[src/rtl/alu_arbiter_pkg.sv]
// Shared ALU opcode constants and port identifiers for the arbitrated ALU.
package alu_arbiter_pkg;

    localparam logic [2:0] ALU_ADD      = 3'b010;
    localparam logic [2:0] ALU_SUBTRACT = 3'b110;
    localparam logic [2:0] ALU_AND      = 3'b000;
    localparam logic [2:0] ALU_OR       = 3'b001;
    localparam logic [2:0] ALU_SLT      = 3'b111;

    typedef enum logic {
        PORT_A = 1'b0,
        PORT_B = 1'b1
    } port_t;

    function automatic logic op_legal(input logic [2:0] ctl);
        case (ctl)
            ALU_ADD, ALU_SUBTRACT, ALU_AND, ALU_OR, ALU_SLT: return 1'b1;
            default:                                        return 1'b0;
        endcase
    endfunction

endpackage

[src/rtl/alu_arbiter_alu.sv]
// Combinational 8-bit ALU shared between the two arbitrated ports.
module alu_arbiter_alu
    import alu_arbiter_pkg::*;
(
    input  logic [2:0] Ctl,
    input  logic [7:0] SrcA,
    input  logic [7:0] SrcB,
    output logic [7:0] Result
);

    always_comb begin
        Result = '0;
        case (Ctl)
            ALU_ADD:      Result = SrcA + SrcB;
            ALU_SUBTRACT: Result = SrcA - SrcB;
            ALU_AND:      Result = SrcA & SrcB;
            ALU_OR:       Result = SrcA | SrcB;
            ALU_SLT:      Result = (SrcA < SrcB) ? 8'h01 : 8'h00;
            default:      Result = '0;
        endcase
    end

endmodule

[src/rtl/alu_arbiter.sv]
// Two-port round-robin arbiter in front of one shared ALU; one operation
// per two cycles, with a one-cycle grant and a one-cycle result strobe.
module alu_arbiter
    import alu_arbiter_pkg::*;
#(
    parameter bit DEFAULT_PRI = 1'b0
) (
    input  logic       CLK,
    input  logic       Reset,
    input  logic       ReqA,
    input  logic [2:0] CtlA,
    input  logic [7:0] SrcAA,
    input  logic [7:0] SrcBA,
    output logic       GntA,
    output logic       RespValidA,
    output logic [7:0] ResultA,
    output logic       ZeroA,
    input  logic       ReqB,
    input  logic [2:0] CtlB,
    input  logic [7:0] SrcAB,
    input  logic [7:0] SrcBB,
    output logic       GntB,
    output logic       RespValidB,
    output logic [7:0] ResultB,
    output logic       ZeroB,
    output logic       Busy
);

    typedef enum logic [1:0] {
        IDLE = 2'b00,
        EXEC = 2'b01,
        DONE = 2'b10
    } state_t;

    state_t     state;
    port_t      owner;
    port_t      last_gnt;
    port_t      winner;
    logic       any_req;
    logic [2:0] ctl_q;
    logic [7:0] srca_q;
    logic [7:0] srcb_q;
    logic [7:0] alu_result;
    logic [7:0] result_next;

    alu_arbiter_alu u_alu (
        .Ctl    (ctl_q),
        .SrcA   (srca_q),
        .SrcB   (srcb_q),
        .Result (alu_result)
    );

    // On a tie the port opposite the last grant wins.
    always_comb begin
        any_req = ReqA | ReqB;
        winner  = PORT_A;
        if (ReqA && ReqB)
            winner = (last_gnt == PORT_A) ? PORT_B : PORT_A;
        else if (ReqB)
            winner = PORT_B;
    end

    // Illegal opcodes complete with a forced zero result whatever the ALU produces.
    always_comb begin
        result_next = op_legal(ctl_q) ? alu_result : '0;
    end

    always_ff @(posedge CLK or posedge Reset) begin
        if (Reset) begin
            state      <= IDLE;
            owner      <= PORT_A;
            last_gnt   <= DEFAULT_PRI ? PORT_A : PORT_B;
            ctl_q      <= '0;
            srca_q     <= '0;
            srcb_q     <= '0;
            GntA       <= 1'b0;
            GntB       <= 1'b0;
            RespValidA <= 1'b0;
            RespValidB <= 1'b0;
            ResultA    <= '0;
            ResultB    <= '0;
            ZeroA      <= 1'b0;
            ZeroB      <= 1'b0;
            Busy       <= 1'b0;
        end else begin
            GntA       <= 1'b0;
            GntB       <= 1'b0;
            RespValidA <= 1'b0;
            RespValidB <= 1'b0;
            Busy       <= 1'b0;
            case (state)
                IDLE, DONE: begin
                    if (any_req) begin
                        state    <= EXEC;
                        owner    <= winner;
                        last_gnt <= winner;
                        Busy     <= 1'b1;
                        if (winner == PORT_B) begin
                            ctl_q  <= CtlB;
                            srca_q <= SrcAB;
                            srcb_q <= SrcBB;
                            GntB   <= 1'b1;
                        end else begin
                            ctl_q  <= CtlA;
                            srca_q <= SrcAA;
                            srcb_q <= SrcBA;
                            GntA   <= 1'b1;
                        end
                    end else begin
                        state <= IDLE;
                    end
                end
                EXEC: begin
                    state <= DONE;
                    if (owner == PORT_B) begin
                        ResultB    <= result_next;
                        ZeroB      <= (result_next == 8'h00);
                        RespValidB <= 1'b1;
                    end else begin
                        ResultA    <= result_next;
                        ZeroA      <= (result_next == 8'h00);
                        RespValidA <= 1'b1;
                    end
                end
                default: state <= IDLE;
            endcase
        end
    end

endmodule

[config.mk]
export PLATFORM = ihp-sg13g2
export DESIGN_NAME = alu_arbiter
export DESIGN_NICKNAME = d
export VERILOG_FILES = /design/src/rtl/alu_arbiter_pkg.sv /design/src/rtl/alu_arbiter_alu.sv /design/src/rtl/alu_arbiter.sv
export SDC_FILE = /design/constraint.sdc
export NUM_CORES = 1
export LEC_CHECK = 0
export BUFFER_PORTS_ARGS = -buffer_cell sg13g2_buf_2
export CELL_PAD_IN_SITES_DETAIL_PLACEMENT = 1
export CELL_PAD_IN_SITES_GLOBAL_PLACEMENT = 2
export CORE_ASPECT_RATIO = 1.25
export CORE_UTILIZATION = 38
export DETAILED_ROUTE_END_ITERATION = 10
export PLACE_DENSITY_LB_ADDON = 0.1
export SLEW_MARGIN = 10
export SYNTH_ARGS = -nofsm -noshare
export SYNTH_HDL_FRONTEND = slang
export SYNTH_SLANG_ARGS = --single-unit
export TNS_END_PERCENT = 50
[constraint.sdc]
create_clock -name CLK -period 2.6 [get_ports CLK]
set_clock_uncertainty 0.05 [all_clocks]
set_input_delay 0.39 -clock CLK [delete_from_list [all_inputs] [get_ports CLK]]
set_output_delay 0.39 -clock CLK [all_outputs]
set_load 0.03 [all_outputs]
==> results of run 1 <==
==> per-stage QoR <==
stage / util, % / hold WS (ns)
final: 45.4 / 0.216
after detailed placement: 44.2 / 0.208
after global routing: 45.4 / 0.227
after global placement: 44.2 / 0.200
after floorplan: - / 0.187
after CTS: 45.4 / 0.221
==> worst max-delay path, cell delays in order (launching register included) <==
cell and delay (ns):
dfrbpq_1 0.19, buf_1 0.15, nor2_1 0.08, o21ai_1 0.26, nand4_1 0.17, a21o_1 0.15
and4_1 0.09, a221oi_1 0.16, and4_1 0.25, nand4_1 0.14, o21ai_1 0.14
==> cell families (layout without fill, tap and decap cells) <==
| group | Yosys count | after routing | synth area share [%] |
|---|---|---|---|
| xor gates and xnor gates | 12 | 12 | 3.41 |
| and+or+nand+nor | 124 | 124 | 20.7 |
| buffers and inverters | 39 | 128 | 6.50 |
| AOI/OAI and AO/OA | 114 | 114 | 23.3 |
| DFF | 45 | 45 | 43.2 |
| muxes | 8 | 8 | 2.84 |
==> power by group <==
group | internal (mW) | switching (mW)
logic | 0.359 | 0.605
clock network | 0.131 | 0.158
registers | 1.21 | 0.112
total | 1.70 | 0.875
==> sequential cells by signal, indices dropped and copies added, names as in the netlist <==
register	count
ZeroB	1
GntB	1
GntA	1
srcb_q	8
ctl_q	3
owner	1
RespValidB	1
state	1
last_gnt	1
ResultA	8
ZeroA	1
Busy	1
ResultB	8
srca_q	8
RespValidA	1
==> layout by cell type (no fill, tap or decap), types with 5 or more instances in the layout <==
cell	netlist	routed
nor2_1	29	29
nor2b_1	7	7
buf_4	5	9
a22oi_1	21	21
nand3_1	6	6
xor2_1	5	5
nor4_1	7	7
o21ai_1	49	49
buf_1	7	26
nor3_1	9	9
a221oi_1	18	18
nand2_1	37	37
mux2_1	8	8
a21o_1	6	6
buf_2	0	65
nand2b_1	5	5
dfrbpq_1	45	45
a21oi_1	20	20
inv_1	23	26
and2_1	8	8
xnor2_1	7	7
==> per-layer routing <==
layer | up-vias | routed length, um
Metal1 | 1445 | -
Metal2 | 1317 | 6980
Metal3 | 50 | 5130
Metal4 | 2 | 283
Metal5 | - | 16
==> cell usage after synthesis <==
library cell / n / share of area, %
a22oi_1: 21 / 4.5
inv_1: 23 / 2.5
buf_4: 5 / 1.4
xnor2_1: 7 / 2.0
and2_1: 8 / 1.4
dfrbpq_1: 45 / 43
nor2b_1: 7 / 1.2
or2_2: 1 / 0.21
a21oi_1: 20 / 3.6
nand2_1: 37 / 5.3
buf_1: 7 / 0.99
mux2_1: 8 / 2.8
nor4_1: 7 / 1.5
a221oi_1: 18 / 5.1
nand3_1: 6 / 1.1
nor2_1: 29 / 4.1
nand2b_1: 5 / 0.89
o21ai_1: 49 / 8.7
buf_16: 1 / 0.89
and4_1: 3 / 0.85
nor3_1: 9 / 1.6
nand4_1: 4 / 0.85
inv_2: 2 / 0.28
a21o_1: 6 / 1.5
buf_8: 1 / 0.46
nand2_2: 1 / 0.21
xor2_1: 5 / 1.4
or2_1: 4 / 0.71
or4_1: 2 / 0.57
nand3b_1: 1 / 0.25
==> area by class of cell <==
| class | count | area share [%] |
|---|---|---|
| flip-flops and latches | 45 | 37.7 |
| inverters | 25 | 2.39 |
| clock buffers | 9 | 2.24 |
| multi-input cells | 258 | 44.0 |
| repair buffers | 91 | 13.3 |
| clock inverters | 3 | 0.280 |
==> how the worst max path moves through the flow <==
| stage | end | startpoint | depth (start not counted) |
|---|---|---|---|
| 5_1_grt | ZeroB | srca_q[1] | 10 |
| 4_1_cts | ZeroB | srcb_q[1] | 10 |
| 3_5_place_dp | ZeroB | srcb_q[1] | 10 |
| 6_report | ZeroB | srcb_q[1] | 10 |
| 2_1_floorplan | ZeroA | srca_q[1] | 10 |
| 3_3_place_gp | ZeroA | srcb_q[1] | 10 |
==> key figures, run 1 <==
Outcome
  • Status: completed

Worst setup path
  • WP data required: 2.65 ns
  • Crit path DAT: 2.02 ns
  • Worst-path maximum fanout: 8
  • Crit path capture type: flop
  • R2r worst-path depth: 10
  • FF-to-FF End: ZeroB
  • RR Startpoint: srcb_q[1]
  • R2r setup slk: between 0.6 and 0.7 ns
  • WS Path Type: flop to flop
  • Startpoint Class: flop

Timing
  • Fmax: 507 MHz
  • Max-fanout violation count: 0
  • Least-Margin Pin Slew: 0.441 ns
  • Final setup violation count: 0
  • Tmin final: 1.97 ns
  • Crit share post-route: 75.8%
  • Fin. max-slew vios: 0
  • Rel. slew slack: between 80% and 90%
  • Endpoints failing hold: 0
  • RSZ-0062 raised after global routing: no
  • Final TNS setup: 0 ns
  • Final setup margin: between 0.6 and 0.7 ns

Route
  • DR iter-0 viols: 204
  • DR vias/cell: 6.53
  • DRT antenna net count: 0
  • DRC: 0
  • Via count: 2814
  • TritonRoute pass-1 iters: 4
  • Post-Route WL: 12.4 mm
  • WL per Instance: 28.8 um

Clock network
  • # resized after CTS: 0
  • CTS Buf Count: 9
  • H-tree Lvls: 3
  • # clock sinks: 45
  • Clock root cell: buf_4
  • Hold-fix buffers, CTS: 0
  • CTS Buffer Depth: 2
  • Post-CTS Setup Bufs: 0
  • Clk slew on worst S/H paths: ~0.050 ns
  • CTS tree: built
  • Worst-Skew Late Latency: around 0.23 ns

GRT
  • Number of global-route vias before repair: 2970
  • Largest net degree at the start of global routing: 9
  • Number of antenna violations at the first check in global routing: 0
  • Metal2 Usage GRT: 21.2%
  • Gr busiest metal: Metal2
  • First-pass GRT wire length: 19.5 mm
  • Metal3 usage: about 11%
  • Overall Global Routing Usage: approximately 7.7%
  • Metal4 usage: 0%
  • Remaining Overflow, GRT: 0

Cells and area
  • Share of cells above drive strength 1: 18.1%
  • Final Cell Area: 5840 sq um
  • Reg area: 2200 sq um
  • Nets@finish: 472
  • ANT cells: 0
  • Non-filler instance count after layout: 431
  • Fill cell count: 925
  • Multi-input logic area: 2570 sq um
  • Area Growth Syn to Fin: 14.4%

Place
  • # port buffers: 64
  • Gpl congestion: 0.502
  • DPL Wire Length: 10.1 mm
  • Placed Area: 5690 sq um
  • Worst slack, placed: 0.682 ns
  • Cells after DPL: between 400 and 500

Floorplanning
  • Core Region: 12900 sq um
  • Tap cells: 0
  • Die ar.: 22800 sq um
  • # IOs: 65
  • Initial core utilization: 39.7%
  • Die W: between 100 and 150 um
  • Die Ht: 165 um
  • Std cell rows: 33

Synthesis
  • Syn Nets: roughly 380
  • Cells after Synth: 342
  • Post-Syn Area: 5110 sq um
  • Post-synthesis register bit count: 45
  • Yosys cell types: 30
  • Syn Area/Cell: between 10 and 15 sq um
  • Ys Warns: 1
  • Seq/Total Area, Yosys: between 40% and 50%

Pwr
  • Peak VDD IR: 0.00456 V
  • Power Density: roughly 440 nW/um^2
  • Overall power: 2.58 mW
  • Leak: approximately 430 nW

Hold path
  • Hold_sp: state[1]
  • Hold EP: state[1]
  • Hold Path Class: flop to flop
  • WHS Path Cells: 1

Run
  • Max-cap viol count: 0
Note: power is estimated with default switching activity, not from simulation.
==> run 2: changes to the inputs <==
Settings changed: ABC_AREA set to 1, CORE_UTILIZATION 38 to 34.
Clock period 2.6 ns to 2.1 ns, I/O delays scaled along.
==> key figures, run 2 <==
Pwr
  • Overall power: 2.98 mW
  • Leak: 452 nW
  • Peak VDD IR: 0.00446 V
  • Power Density: 559 nW/um^2

Floorplanning
  • Std cell rows: 33
  • Initial core utilization: approximately a third
  • Core Region: 12800 sq um
  • Die Ht: 164 um
  • Die ar.: 22600 sq um
  • Tap cells: 0
  • # IOs: 65
  • Die W: between 100 and 150 um

Clock network
  • # resized after CTS: 0
  • # clock sinks: 45
  • CTS Buffer Depth: 2
  • CTS tree: built
  • Clock root cell: buf_4
  • Worst-Skew Late Latency: around 0.23 ns
  • Hold-fix buffers, CTS: 0
  • CTS Buf Count: 9
  • Post-CTS Setup Bufs: 0
  • H-tree Lvls: 3
  • Clk slew on worst S/H paths: 0.05 ns

Timing
  • Final setup violation count: 0
  • Hold Slack: 0.206 ns
  • Least-Margin Pin Slew: approximately 0.47 ns
  • Tmin final: 1.65 ns
  • RSZ-0062 raised after global routing: no
  • Fin. max-slew vios: 0
  • Rel. slew slack: 81.4%
  • Fmax: 607 MHz
  • Final setup margin: 0.453 ns
  • Max-fanout violation count: 0
  • Crit share post-route: 78.5%
  • Final TNS setup: 0 ns
  • Endpoints failing hold: 0

Place
  • Gpl congestion: 0.511
  • # port buffers: 64
  • Worst slack, placed: around 0.45 ns
  • DPL Wire Length: 7.91 mm

Worst setup path
  • Crit path DAT: 1.71 ns
  • WP data required: 2.17 ns
  • R2r worst-path depth: 19
  • Startpoint Class: flop
  • Crit path capture type: flop
  • Worst-path maximum fanout: 5
  • WS Path Type: flop to flop

Synthesis
  • Mux share of post-synthesis cell area: 2.41%
  • Most common cell in the netlist: nand2_1
  • Post-synthesis register bit count: 45
  • Post-Syn Area: 4510 sq um
  • Seq/Total Area, Yosys: 48.9%
  • Ys Warns: 1
  • Syn Area/Cell: 14.2 sq um
  • Largest family of logic cells by synthesized area: simple AND/OR/NAND/NOR gates
  • Cells after Synth: 318
  • Post-synth top cells: nand2_1, dfrbpq_1, inv_1
  • Top_reg_cell synth: dfrbpq_1
  • Compound-Gate Fraction of Synth Area: 9.64%
  • XOR/XNOR Fraction of Synth Area: 0.322%
  • Synth area leader: dfrbpq_1
  • Yosys cell types: 22
  • Ranking of synthesized cells by area: dfrbpq_1, nand2_1, nand3_1
  • Syn Nets: 360
  • Simple-gate share of the synthesized area: between 30 and 40%
  • Synth top area share: 48.9%

GRT
  • Number of global-route vias before repair: 2436
  • Overall Global Routing Usage: between 6 and 7%
  • Largest net degree at the start of global routing: 9
  • Remaining Overflow, GRT: 0
  • Number of antenna violations at the first check in global routing: 0
  • First-pass GRT wire length: 15.1 mm

Hold path
  • Hold Path Class: input pin to flop
  • WHS Path Cells: 3

Run
  • Max-cap viol count: 0

Route
  • DR iter-0 viols: 114
  • TritonRoute pass-1 iters: 4
  • Post-Route WL: 9.58 mm
  • DRC: 0
  • WL per Instance: between 20 and 25 um
  • Via count: 2217
  • DR vias/cell: 5.49
  • DRT antenna net count: 0

Outcome
  • Status: completed

Cells and area
  • Commonest non-fill, non-tap cell in the layout: buf_2
  • ANT cells: 0
  • Share of cells above drive strength 1: 25.5%
  • Area Growth Syn to Fin: 17.9%
  • Highest-count cells in the layout ignoring fill and taps: buf_2, nand2_1, dfrbpq_1
  • Nets@finish: 445
## run 2: final timing paths
check                               start         end  slack, ns
worst min register to register   state[1]    state[1]       0.24
worst max register to register  srca_q[1]       ZeroB       0.45
min in group asynchronous           Reset       owner       0.41
worst max-delay path            srca_q[1]       ZeroB       0.45
max in group asynchronous           Reset  ResultB[6]       1.14
worst min-delay path             SrcBA[6]   srcb_q[6]       0.21
## run 2: cells by family after synthesis
family,count (synthesis)
AND/OR/NAND/NOR,174
buffers and inverters,47
AO/OA/AOI/OAI,45
flip-flops,45
multiplexers,6
XOR/XNOR,1
## run 2: area by class of cell
| class | count | area [sq um] |
|---|---|---|
| flip-flops and latches | 45 | 2200 |
| clock buffers | 9 | 131 |
| multi-input cells | 226 | 2040 |
| clock inverters | 3 | 16.3 |
| repair buffers | 81 | 713 |
| fillers | 966 | 7490 |
| inverters | 40 | 218 |
## run 2: per-stage QoR
stage | cell area, sq um | util, % | std cells
2_1_floorplan | 4510 | - | 318
3_3_place_gp | 5170 | 40.4 | 392
3_5_place_dp | 5170 | 40.4 | 392
4_1_cts | 5320 | 41.5 | 404
5_1_grt | 5320 | 41.5 | 404
6_report | 5320 | 41.5 | 404
## run 2: critical path, stage by stage (launching register included)
cell	delay [ns]
dfrbpq_1	0.23
xnor2_1	0.19
nand2_2	0.09
nand2_2	0.06
nand2_2	0.06
nand2_2	0.04
nand2b_2	0.06
nand2_2	0.04
nand2_2	0.06
nand2_2	0.04
nand2_2	0.06
nand2_2	0.04
nand2_2	0.06
nand2_2	0.04
nand2_2	0.05
nand2_1	0.05
nand2_2	0.08
nor2_2	0.08
nand3_1	0.09
nand2_1	0.04
## run 2: layer usage
metal / global-route usage (%) / wire (um) / share of wire, %
Metal5: 0 / 0 / 0
Metal4: 0 / 24 / 0.25
Metal3: 9.50 / 4160 / 43
Metal2: 15.7 / 5390 / 56
## run 2: power by group
part / switching, mW / internal (mW) / total [mW]
clock network: 0.189 / 0.162 / 0.352
logic: 0.617 / 0.381 / 0.998
registers: 0.112 / 1.51 / 1.63
total: 0.918 / 2.06 / 2.98
==> run 3: changes to the inputs <==
Settings changed: CORE_UTILIZATION 34 to 30.
Clock period 2.1 ns to 1.45 ns, I/O delays scaled along.
==> key figures, run 3 (same netlist as run 2, synthesis figures left out) <==
Floorplanning
  • # IOs: 65
  • Die Ht: 172 um
  • Die ar.: ~25000 sq um
  • Core Region: between 10000 and 15000 sq um
  • Tap cells: 0
  • Std cell rows: 35
  • Initial core utilization: a little under a third
  • Die W: 145 um

Pwr
  • Peak VDD IR: ~0.011 V
  • Power Density: 778 nW/um^2
  • Leak: 517 nW

Route
  • DRT antenna net count: 0
  • TritonRoute pass-1 iters: 4
  • Post-Route WL: 10.5 mm
  • Wire length on Metal3: 4.41 mm
  • Via count: 2422
  • DR vias/cell: 5.28
  • DR iter-0 viols: 95
  • WL per Instance: 22.9 um
  • Routed length on Metal2: 6.04 mm
  • Routed wl Metal4: between 40 and 50 um
  • DRC: 0

Worst setup path
  • Crit path capture type: flop
  • WS Path Type: flop to flop
  • WP data required: 1.52 ns
  • Crit path DAT: 1.63 ns
  • Worst-path maximum fanout: 5
  • Startpoint Class: flop

GRT
  • Overall Global Routing Usage: ~5.9%
  • First-pass GRT wire length: 16.5 mm
  • Number of antenna violations at the first check in global routing: 0
  • Largest net degree at the start of global routing: 9
  • Remaining Overflow, GRT: 0
  • Number of global-route vias before repair: 2609

Timing
  • Final setup margin: -0.104 ns
  • Fin. max-slew vios: 0
  • Least-Margin Pin Slew: 0.363 ns
  • Rel. slew slack: 85.5%
  • Final setup violation count: 8
  • Max-fanout violation count: 0
  • Final TNS setup: -0.526 ns
  • Crit share post-route: 107%
  • Hold Slack: between 0.1 and 0.15 ns
  • Endpoints failing hold: 0
  • RSZ-0062 raised after global routing: yes
  • Fmax: 643 MHz
  • Tmin final: 1.55 ns

Cells and area
  • ANT cells: 0
  • Area Growth Syn to Fin: 30.4%
  • Non-filler instance count after layout: 459
  • Share of cells above drive strength 1: 29.4%
  • Highest-count cells in the layout ignoring fill and taps: buf_2, buf_1, nand2_1
  • Nets@finish: 500
  • Commonest non-fill, non-tap cell in the layout: buf_2

Clock network
  • Clk slew on worst S/H paths: roughly 0.050 ns
  • CTS Buffer Depth: 2
  • Clock root cell: buf_4
  • CTS tree: built
  • Worst-Skew Late Latency: 0.24 ns
  • H-tree Lvls: 3
  • Hold-fix buffers, CTS: 0
  • # clock sinks: 45
  • CTS Buf Count: 9

Place
  • Cells after DPL: 436
  • Gpl congestion: approximately 0.5
  • # port buffers: 64
  • DPL Wire Length: 8.44 mm

Outcome
  • Status: finished with violations
  • Failing checks: negative setup slack

Hold path
  • Hold Path Class: input pin to flop

Run
  • Max-cap viol count: 0
-- run 3: cell types whose count changed in the layout (fill, tap and decap cells not counted), sizes merged --
cell / before / now
buf: 90 / 145
-- run 3: critical path, cell delays in order (launching register included) --
cell and delay, ns:
dfrbpq_2 0.22, xnor2_1 0.14, nand2_2 0.08, nand2_2 0.05, nand2_2 0.06, nand2_2 0.04, nand2b_2 0.06, nand2_2 0.04
nand2_2 0.07, nand2_2 0.04, nand2_2 0.06, nand2_2 0.04, nand2_2 0.06, nand2_2 0.04, nand2_2 0.06, nand2_1 0.06
nor2_2 0.04, nor2_2 0.09, nand3_1 0.11, nand2_1 0.04
-- run 3: report_power, final --
group	internal (mW)	total [mW]	switching, mW
sequential	2.20	2.36	0.159
combinational	0.714	1.70	0.982
clock	0.234	0.520	0.285
-- run 3: final timing paths --
| kind | startpoint | end | slack (ns) | cells past startpoint |
|---|---|---|---|---|
| setup / recovery | srca_q[1] | ZeroA | -0.10 | 19 |
| hold / removal | SrcBA[6] | srcb_q[6] | 0.10 | 3 |
| setup reg to reg | srca_q[1] | ZeroA | -0.10 | 19 |
| hold reg to reg | state[1] | state[1] | 0.24 | 1 |
| max in group asynchronous | Reset | ResultB[2] | 0.73 | 3 |
| min in group asynchronous | Reset | srcb_q[7] | 0.43 | 2 |
-- run 3: layer usage --
metal / GRT usage, % / vias up / part of all wire [%]
Metal5: 0 / - / 0
Metal4: 0 / 0 / 0.45
Metal3: 9.04 / 16 / 42
Metal2: 15.4 / 1060 / 58
Metal1: - / 1346 / -
-- run 3: through the flow --
stage	setup slack, ns	instance area (sq um)	power (mW)	util (%)
global placement	-0.0832	5580	3.98	38.7
detailed placement	-0.154	5580	4.01	38.7
global route	-0.250	5880	4.89	40.8
finish	-0.104	5880	4.58	40.8
CTS	-0.0960	5790	4.58	40.1
floorplan	0.0208	4510	3.36	-
-- run 3: cell type report --
type | instances | area, sq um
Clock inverter | 3 | 16.3
Sequential cell | 45 | 2210
Clock buffer | 9 | 131
Timing Repair Buffer | 136 | 1200
Fill cell | 1094 | 8530
Multi-Input combinational cell | 226 | 2100
Inverter | 40 | 220
-- run 3: timing repair --
item                                    in CTS  in global routing
gates cloned                                 0                  0
resized for setup                           11                 12
pin swaps                                    8                 11
setup buffers                                4                  9
endpoints found under the setup margin      10                 10
